**config.mk**
```make
export PLATFORM = ihp-sg13g2
export DESIGN_NAME = fifo_stream_drain
export DESIGN_NICKNAME = d
export VERILOG_FILES = /design/src/rtl/fifo_stream_drain.sv
export SDC_FILE = /design/constraint.sdc
export NUM_CORES = 1
export LEC_CHECK = 0
export ABC_AREA = 1
export BUFFER_PORTS_ARGS = -buffer_cell sg13g2_buf_2
export CORE_UTILIZATION = 55
export CTS_BUF_LIST = sg13g2_buf_16
export DETAILED_ROUTE_END_ITERATION = 16
export PLACE_DENSITY = 0.77
export SLEW_MARGIN = 20
export SYNTH_ARGS = -nofsm -noshare
export SYNTH_HDL_FRONTEND = slang
export SYNTH_SLANG_ARGS = --single-unit
```
**constraint.sdc**
```tcl
create_clock -name clk -period 1.59 [get_ports clk]
set_clock_uncertainty 0.1 [all_clocks]
set_input_delay 0.2385 -clock clk [delete_from_list [all_inputs] [get_ports clk]]
set_output_delay 0.2385 -clock clk [all_outputs]
set_load 0.005 [all_outputs]
```
**src/rtl/fifo_stream_drain.sv**
```systemverilog
// Read-side drain for a synchronous FIFO: absorbs the one-cycle read latency in a
// 3-entry prefetch buffer and frames beats into packets. Define BEAT_CNT_EN for beat_count.
module fifo_stream_drain #(
  parameter int DATA_W  = 8,
  parameter int PKT_LEN = 4,
  parameter int CNT_W   = 16
) (
  input  logic              clk,
  input  logic              rst,
  input  logic              fifo_empty,
  output logic              fifo_rd_en,
  input  logic [DATA_W-1:0] fifo_data,
  output logic [DATA_W-1:0] m_data,
  output logic              m_valid,
  input  logic              m_ready,
  output logic              m_last
`ifdef BEAT_CNT_EN
  ,
  output logic [CNT_W-1:0]  beat_count
`endif
);

  localparam logic [CNT_W-1:0] LAST_IDX = CNT_W'(PKT_LEN - 1);

  logic [DATA_W-1:0] buf_q [3];
  logic [DATA_W-1:0] buf_d [3];
  logic [1:0]        wr_ptr_q, wr_ptr_d;
  logic [1:0]        rd_ptr_q, rd_ptr_d;
  logic [1:0]        occ_q, occ_d;
  logic              inflight_q, inflight_d;
  logic [CNT_W-1:0]  idx_q, idx_d;
  logic              push;
  logic              pop;

  function automatic logic [1:0] next_ptr(input logic [1:0] p);
    return (p == 2'd2) ? 2'd0 : p + 2'd1;
  endfunction

  // The issue decision ignores a same-cycle pop so m_ready never reaches fifo_rd_en.
  assign fifo_rd_en = rst & ~fifo_empty & (({1'b0, occ_q} + {2'b00, inflight_q}) < 3'd3);

  assign m_valid = (occ_q != 2'd0);
  assign m_data  = buf_q[rd_ptr_q];
  assign m_last  = m_valid & (idx_q == LAST_IDX);

  always_comb begin
    push       = inflight_q;
    pop        = m_valid & m_ready;
    buf_d      = buf_q;
    wr_ptr_d   = wr_ptr_q;
    rd_ptr_d   = rd_ptr_q;
    occ_d      = occ_q;
    idx_d      = idx_q;
    inflight_d = fifo_rd_en;

    if (push) begin
      buf_d[wr_ptr_q] = fifo_data;
      wr_ptr_d        = next_ptr(wr_ptr_q);
    end
    if (pop) begin
      rd_ptr_d = next_ptr(rd_ptr_q);
      idx_d    = (idx_q == LAST_IDX) ? '0 : idx_q + CNT_W'(1);
    end
    unique case ({push, pop})
      2'b10:   occ_d = occ_q + 2'd1;
      2'b01:   occ_d = occ_q - 2'd1;
      default: occ_d = occ_q;
    endcase
  end

  always_ff @(posedge clk) begin
    if (!rst) begin
      buf_q      <= '{default: '0};
      wr_ptr_q   <= '0;
      rd_ptr_q   <= '0;
      occ_q      <= '0;
      inflight_q <= 1'b0;
      idx_q      <= '0;
    end else begin
      buf_q      <= buf_d;
      wr_ptr_q   <= wr_ptr_d;
      rd_ptr_q   <= rd_ptr_d;
      occ_q      <= occ_d;
      inflight_q <= inflight_d;
      idx_q      <= idx_d;
    end
  end

`ifdef BEAT_CNT_EN
  logic [CNT_W-1:0] beat_cnt_q, beat_cnt_d;

  always_comb begin
    beat_cnt_d = beat_cnt_q;
    if (pop) beat_cnt_d = beat_cnt_q + CNT_W'(1);
  end

  always_ff @(posedge clk) begin
    if (!rst) beat_cnt_q <= '0;
    else      beat_cnt_q <= beat_cnt_d;
  end

  assign beat_count = beat_cnt_q;
`endif

endmodule
```
==> results of run 1 <==
[layout make-up]
type	count	area (µm²)
Clock buffer	9	408
Clock inverter	1	5.44
Fill cell	340	2040
Inverter	39	218
Multi-Input combinational cell	182	1590
Sequential cell	47	2300
Tie cell	47	341
Timing Repair Buffer	38	316
[report_power, final]
part / switching, mW / internal, mW
clock network: 0.344 / 0.823
logic: 0.0989 / 0.0531
registers: 0.0144 / 1.65
[cell families (layout without fill, tap and decap cells)]
| logic type | after synthesis | count (layout) | share of synthesized area |
|---|---|---|---|
| buf+inv | 49 | 87 | 0.0697 |
| simple gates | 118 | 118 | 0.241 |
| other cells | 1 | 47 | 0.00173 |
| compound gates | 64 | 64 | 0.139 |
| flops | 47 | 47 | 0.549 |
[routing by layer]
layer / track usage / up-vias / share of wire / wire length, µm
Metal5: 0 / - / 0 / 0
Metal4: 0 / 0 / 0.032 / 217
Metal3: 0.114 / 47 / 0.44 / 3030
Metal2: 0.171 / 839 / 0.53 / 3620
Metal1: - / 1070 / - / -
[placed cells by master (no fill, tap or decap), drive strengths merged]
| cell type | count |
|---|---|
| nor2b | 6 |
| inv | 40 |
| nand2b | 2 |
| nand3b | 5 |
| dfrbpq | 47 |
| nand4 | 1 |
| a21oi | 37 |
| nor3 | 14 |
| tiehi | 47 |
| buf | 47 |
| o21ai | 27 |
| nor4 | 4 |
| nor2 | 27 |
| nand3 | 13 |
| nand2 | 46 |
[tightest hold or removal path, delay by kind of cell]
kind / cells / cell delay, ns
buffers and inverters: 2 / 0.10
AO/OA/AOI/OAI: 1 / 0.05
[state kept, by name, summed over array words and instances, names as in the netlist]
signal and cells:
occ_q 2, inflight_q 1, idx_q 16, wr_ptr_q 2, rd_ptr_q 2, buf_q 24
[how the worst max path moves through the flow]
stage | startpoint | to | slack [ns] | depth (start not counted)
6_report | rd_ptr_q[0] | m_data[3] | 0.24 | 6
5_1_grt | rd_ptr_q[1] | m_data[0] | 0.12 | 5
4_1_cts | rd_ptr_q[0] | m_data[3] | 0.22 | 6
3_5_place_dp | occ_q[1] | idx_q[10] | 0.28 | 10
3_3_place_gp | occ_q[1] | idx_q[10] | 0.35 | 9
2_1_floorplan | occ_q[1] | idx_q[10] | 0.46 | 9
[stage by stage]
step | hold slack (ns) | setup slack [ns]
after floorplan | 0.166 | 0.458
after global placement | 0.175 | 0.351
after detailed placement | 0.178 | 0.283
after CTS | 0.149 | 0.223
after global routing | 0.157 | 0.120
final | 0.159 | 0.236
==> results.toml, run 1 <==
[global_routing]
grt_use_total = 0.0696
antenna_found_initial = 0
grt_pass1_vias = 1970
grt_max_degree = 9
grt_overflow_total = 0
grt_pass1_wl_um = 11300

[yosys]
syn_area_um2 = 4190
syn-instance-count = 279
yosysWarnings = 1
avgSynthCellArea_um2 = 15.0
seq_area_frac_synth = 0.549
yosysMostFrequentCell = "dfrbpq_1"
synth_ff_type = "dfrbpq_1"
synth.area.top_cells = "dfrbpq_1 55%, a21oi_1 8.0%, nand2_1 7.4%"
ys_top_cells_by_count = "47 x dfrbpq_1, 43 x nand2_1, 38 x inv_1, 37 x a21oi_1, 27 x o21ai_1"
yosysTopAreaCellShare = 0.549
yosysUniqueCellTypes = 21
yosysTopAreaCell = "dfrbpq_1"
ys_seq_elements = 47

[critical_path]
r2r-end = "idx_q[10]"
critical_path_buf_inv_count = 3
start_kind = "register"
cpMaxStageDelayCell = "nor2_1"
regToRegSetupSlack_ns = 0.26
slowest_delay_ns = 0.20
critPathMaxFanout = 5
r2r-start = "occ_q[1]"
crit_arrival_ns = 1.02
critPathCaptureType = "output port"
worstRegToRegCells = 10
required_ns = 1.25
critical_path_class = "reg -> out"
worstPathCellList = "inv_1 -> nor2_1 -> buf_1 -> nand2_1 -> nand3_1 -> buf_2"
crit_family = "buffers and inverters"

[placed_design]
place_congestion = 0.468
dpl.hpwl_um = 5230
dp_cells = 353
dpl_cell_area_um2 = 4770
io_buffers = 22

[sta]
hold_viol_final = 0
setup_violations = 0
finalCriticalPeriod_ns = 1.35
drv_fanout = 0
maxSlewHeadroom = 0.845
final_max_slew_viol_count = 0
clock.fmax_ghz = 0.739
rsz0062_at_grt = "false"
worst-slew-pin-transition_ns = 0.388
setup_tns_ns = 0
post-route-period-util = 0.851

[job]
maxCapViolCount = 0

[clocking]
h-tree-depth = 3
tritoncts = "built"
insertion_delay_ns = 0.16
cts_buffers = 9
clk_pin_slew_ns = 0.02
hold_buffers = 0
clock_sinks = 47
postCtsSetupBuffers = 0
ctsResizeCount = 0
clk_path_buf_depth = 2
cts_root_buf = "buf_16"

[routing]
drtAntennaViolNets = 0
drc = 0
drtIter0Drc = 115
avgViaCountPerCell = 5.39
vias = 1956
wl_um = 6860
dr.pass1.iters = 4
wl_per_cell_um = 18.9

[worst_hold_path]
hold_class = "in -> reg"
min_from = "fifo_data[7]"
worstHoldPathCells = 3
min_to = "buf_q[15]"

[finish]
fin_nets = 376
drive_above_1_share = 0.116
utilization = 0.717
area_growth_pct = 23.6
fin_area_um2 = 5180
n_antenna_cell = 0
instances_no_fill = 363

[die]
start_util = 0.580
die_w_um = 122
die_h_um = 122
die_area_um2 = 15000
core_region_area_um2 = 7220
io_pins = 23
taps = 0
rows = 22

[pwr]
vdd_drop_max_v = 0.00457
power_leakage_nw = 157
p_per_area_nw_per_um2 = 576
power.total_mw = 2.98

[outcome]
run_status = "complete, no violations"
Note: power is estimated with default switching activity, not from simulation.
==> run 2, diff against run 1 <==
--- a/config.mk
+++ b/config.mk
@@ -10,6 +10,7 @@
 export CORE_UTILIZATION = 55
 export CTS_BUF_LIST = sg13g2_buf_16
 export DETAILED_ROUTE_END_ITERATION = 16
+export MAX_ROUTING_LAYER = Metal4
 export PLACE_DENSITY = 0.77
 export SLEW_MARGIN = 20
 export SYNTH_ARGS = -nofsm -noshare
==> constraint.sdc (replaced) <==
create_clock -name clk -period 1.7 [get_ports clk]
set_clock_uncertainty 0.1 [all_clocks]
set_input_delay 0.255 -clock clk [delete_from_list [all_inputs] [get_ports clk]]
set_output_delay 0.255 -clock clk [all_outputs]
set_load 0.005 [all_outputs]
==> results.toml, run 2 (synthesis gave the netlist of run 1 again) <==
[critical_path]
slowest_delay_ns = 0.21
critPathCaptureType = "output port"
worstPathCellList = "inv_1 -> nor2_1 -> buf_1 -> nand2_1 -> nand3_1 -> buf_2"
crit_arrival_ns = 1.03
critPathMaxFanout = 5
critical_path_class = "reg -> out"
required_ns = 1.34
start_kind = "register"
cpMaxStageDelayCell = "nor2_1"

[finish]
reg.largest.list = "buf_q (24), idx_q (16)"
fillers = 344
largest_reg_flops = 24
instances_no_fill = 361
top_register = "buf_q"
n_antenna_cell = 0
drive_above_1_share = 0.119
utilization = 0.715
final_cell_mix = "47 x dfrbpq_1, 47 x tiehi, 43 x nand2_1, 39 x inv_1, 37 x a21oi_1"
area_growth_pct = 23.3
fin_nets = 374

[routing]
vias = 1889
drtIter0Drc = 88
drc = 0
drtAntennaViolNets = 0
wl_um = 6660
wl_per_cell_um = 18.5
dr.pass1.iters = 4
avgViaCountPerCell = 5.23

[die]
io_pins = 23
core_region_area_um2 = 7220
die_area_um2 = 15000
start_util = 0.580
die_h_um = 122
die_w_um = 122
rows = 22
taps = 0

[clocking]
ctsResizeCount = 0
hold_buffers = 0
insertion_delay_ns = 0.16
cts_buffers = 9
postCtsSetupBuffers = 0
cts_root_buf = "buf_16"
clock_sinks = 47
tritoncts = "built"
clk_path_buf_depth = 2
h-tree-depth = 3
clk_pin_slew_ns = 0.02

[pwr]
power.total_mw = 2.79
vdd_drop_max_v = 0.00452
power_leakage_nw = 156
p_per_area_nw_per_um2 = 539

[global_routing]
grt_overflow_total = 0
grt_pass1_vias = 1928
antenna_found_initial = 0
grt_use_total = 0.0905
grt_pass1_wl_um = 10500
grt_max_degree = 9

[sta]
setup_violations = 0
maxSlewHeadroom = 0.838
finalCriticalPeriod_ns = 1.39
worst-slew-pin-transition_ns = 0.406
setup_tns_ns = 0
rsz0062_at_grt = "false"
clock.fmax_ghz = 0.722
hold_viol_final = 0
drv_fanout = 0
final_max_slew_viol_count = 0
post-route-period-util = 0.815
setup_ws_ns = 0.314

[placed_design]
io_buffers = 22
dp_cells = 351
dpl.hpwl_um = 5040
place_congestion = 0.581
place_worst_setup_slack_ns = 0.400

[job]
maxCapViolCount = 0

[outcome]
run_status = "complete, no violations"

[worst_hold_path]
hold_class = "in -> reg"
==> run 2: final cells by class <==
cell class | instances | area (µm²) | area share
Clock inverter | 1 | 5.44 | 0.00105
Inverter | 39 | 218 | 0.0421
Timing Repair Buffer | 36 | 303 | 0.0586
Clock buffer | 9 | 408 | 0.0790
Tie cell | 47 | 341 | 0.0660
Multi-Input combinational cell | 182 | 1590 | 0.308
Sequential cell | 47 | 2300 | 0.446
==> run 2: power breakdown <==
group | switching [mW] | total [mW] | internal [mW]
combinational | 0.0911 | 0.140 | 0.0491
sequential | 0.0134 | 1.56 | 1.54
clock | 0.320 | 1.09 | 0.770
==> run 2: worst max-delay path: cells and delay by family (launching register included) <==
family                 cells  cell delay, ns
DFF                        1            0.20
and+or+nand+nor            3            0.34
buffers and inverters      3            0.34
==> run 2: layer usage <==
metal / vias up / GRT usage / wire length (µm)
Metal2: 803 / 0.160 / 3490
Metal1: 1062 / - / -
Metal3: 24 / 0.105 / 2990
Metal4: 0 / 0.00160 / 184
Metal5: - / - / 0
==> run 2: worst paths after layout <==
path,startpoint,end,slack [ns],depth (start not counted)
hold / removal,fifo_data[5],buf_q[13],0.18,3
setup / recovery,rd_ptr_q[0],m_data[3],0.31,6
setup reg to reg,occ_q[1],idx_q[10],0.37,10
hold reg to reg,buf_q[23],buf_q[23],0.18,2
==> run 2: per-stage QoR <==
stage          hold WS [ns]  instance area, µm²
5_1_grt               0.169                5170
3_5_place_dp          0.179                4750
4_1_cts               0.162                5170
2_1_floorplan         0.166                4530
3_3_place_gp          0.175                4750
6_report              0.177                5170
==> run 3, diff against run 2 <==
--- a/config.mk
+++ b/config.mk
@@ -5,7 +5,7 @@
 export SDC_FILE = /design/constraint.sdc
 export NUM_CORES = 1
 export LEC_CHECK = 0
-export ABC_AREA = 1
+export ABC_AREA = 0
 export BUFFER_PORTS_ARGS = -buffer_cell sg13g2_buf_2
 export CORE_UTILIZATION = 55
 export CTS_BUF_LIST = sg13g2_buf_16
==> constraint.sdc (replaced) <==
create_clock -name clk -period 1.4 [get_ports clk]
set_clock_uncertainty 0.1 [all_clocks]
set_input_delay 0.21 -clock clk [delete_from_list [all_inputs] [get_ports clk]]
set_output_delay 0.21 -clock clk [all_outputs]
set_load 0.005 [all_outputs]
==> results.toml, run 3 <==
[finish]
top_register = "buf_q"
n_antenna_cell = 0
fin_area_um2 = 5370
final_cell_mix = "47 x dfrbpq_1, 47 x tiehi, 35 x and2_1, 24 x buf_2"
area_growth_pct = 23.6
utilization = 0.699
reg.largest.list = "buf_q (24), idx_q (16)"
fin_nets = 353
drive_above_1_share = 0.103
largest_reg_flops = 24

[clocking]
clk_path_buf_depth = 2
clock_sinks = 47
cts_buffers = 9
insertion_delay_ns = 0.16
tritoncts = "built"
hold_buffers = 0
clk_pin_slew_ns = 0.02
h-tree-depth = 3
ctsResizeCount = 0
postCtsSetupBuffers = 0
cts_root_buf = "buf_16"

[sta]
setup_ws_ns = 0.0886
setup_violations = 0
maxSlewHeadroom = 0.895
hold_viol_final = 0
worst-slew-pin-transition_ns = 0.263
setup_tns_ns = 0
finalCriticalPeriod_ns = 1.31
clock.fmax_ghz = 0.763
worst_hold_slack_ns = 0.133
drv_fanout = 0
final_max_slew_viol_count = 0
rsz0062_at_grt = "false"
post-route-period-util = 0.937

[worst_hold_path]
hold_class = "in -> reg"
worstHoldPathCells = 3

[placed_design]
io_buffers = 22
place_worst_setup_slack_ns = 0.218
dpl_cell_area_um2 = 4950
place_congestion = 0.598
dpl.hpwl_um = 5140

[critical_path]
critPathCaptureType = "output port"
regToRegSetupSlack_ns = 0.23
worstRegToRegCells = 6
required_ns = 1.09
crit_family = "simple AND/OR/NAND/NOR gates"
worstPathCellList = "or4_2 -> or4_1 -> nor3_1 -> buf_2"
slowest_delay_ns = 0.25
critical_path_buf_inv_count = 1
start_kind = "register"
critPathMaxFanout = 4
crit_arrival_ns = 1.00
cpMaxStageDelayCell = "or4_2"
critical_path_class = "reg -> out"
cp.depth = 4

[die]
core_region_area_um2 = 7680
die_area_um2 = 15300
rows = 23
start_util = 0.565
taps = 0
die_h_um = 124
io_pins = 23
die_w_um = 124

[pwr]
p_sw_mw = 0.511
power_frac_clock = 0.392
vdd_drop_max_v = 0.00389
p_per_area_nw_per_um2 = 630
pwr-share-comb = 0.050
power_leakage_nw = 174
power_frac_seq = 0.558
p_int_mw = 2.87
swShare = 0.151

[yosys]
ys_seq_elements = 47
syn-instance-count = 252
yosysTopAreaCellShare = 0.530
synth.area.top_cells = "dfrbpq_1 53%, mux2_1 9.6%, and2_1 7.3%"
ys_top_cells_by_count = "47 x dfrbpq_1, 35 x and2_1, 23 x a21oi_1, 23 x mux2_1, 23 x nor2_1"
synth_ff_type = "dfrbpq_1"
seq_area_frac_synth = 0.530
yosysTopAreaCell = "dfrbpq_1"
yosysUniqueCellTypes = 22
avgSynthCellArea_um2 = 17.2
yosysWarnings = 1
syn_area_um2 = 4340
yosysMostFrequentCell = "dfrbpq_1"

[outcome]
run_status = "complete, no violations"

[routing]
drtIter0Drc = 55
vias = 1809
drtAntennaViolNets = 0
avgViaCountPerCell = 5.32
dr.pass1.iters = 4
wl_per_cell_um = 19.9
wl_um = 6750
drc = 0

[global_routing]
grt_use_total = 0.0919
antenna_found_initial = 0
grt_overflow_total = 0
grt_max_degree = 9
grt_pass1_wl_um = 11300
grt_pass1_vias = 1925

[job]
maxCapViolCount = 0
[run 3: tightest hold or removal path: stages]
cell	delay (ns)
buf_2	0.05
nor2_1	0.03
and2_1	0.06
[run 3: logic make-up (layout without fill, tap and decap cells)]
family / count (synthesis) / count (layout) / share of synthesized area
and+or+nand+nor: 116 / 116 / 0.236
DFF: 47 / 47 / 0.530
AOI/OAI and AO/OA: 34 / 34 / 0.0710
muxes: 23 / 23 / 0.0961
buffers and inverters: 21 / 63 / 0.0313
xor gates and xnor gates: 10 / 10 / 0.0334
other: 1 / 47 / 0.00167
[run 3: final cells by class]
type                            instances  area, µm²
Fill cell                             367       2310
Inverter                                9       49.0
Sequential cell                        47       2300
Multi-Input combinational cell        183       1900
Tie cell                               47        341
Timing Repair Buffer                   44        363
Clock buffer                            9        408
Clock inverter                          1       5.44
[run 3: per-stage QoR]
stage	power (mW)	instances
after floorplan	2.00	298
after global placement	2.06	330
after detailed placement	2.07	330
after CTS	3.41	340
after global routing	3.48	340
final	3.38	340
[run 3: path summary, 6_finish.rpt]
path	startpoint	to
worst max-delay path	idx_q[14]	m_last
worst min register to register	buf_q[21]	buf_q[21]
worst max register to register	inflight_q	buf_q[16]
worst min-delay path	fifo_empty	inflight_q
[run 3: routing by layer]
layer,up-vias,part of all wire,global-route usage,wire [µm]
Metal1,1011,-,-,-
Metal2,786,0.55,0.170,3690
Metal3,12,0.44,0.102,2980
Metal4,0,0.012,0,81
Metal5,-,0,-,0
[run 3: power by group through the flow]
| stage | Sequential [mW] | Clock [mW] | Combinational [mW] |
|---|---|---|---|
| 5_1_grt | 1.89 | 1.40 | 0.191 |
| 3_3_place_gp | 1.90 | 0 | 0.163 |
| 4_1_cts | 1.89 | 1.35 | 0.167 |
| 3_5_place_dp | 1.90 | 0 | 0.166 |
| 2_1_floorplan | 1.89 | 0 | 0.108 |
| 6_report | 1.89 | 1.33 | 0.168 |
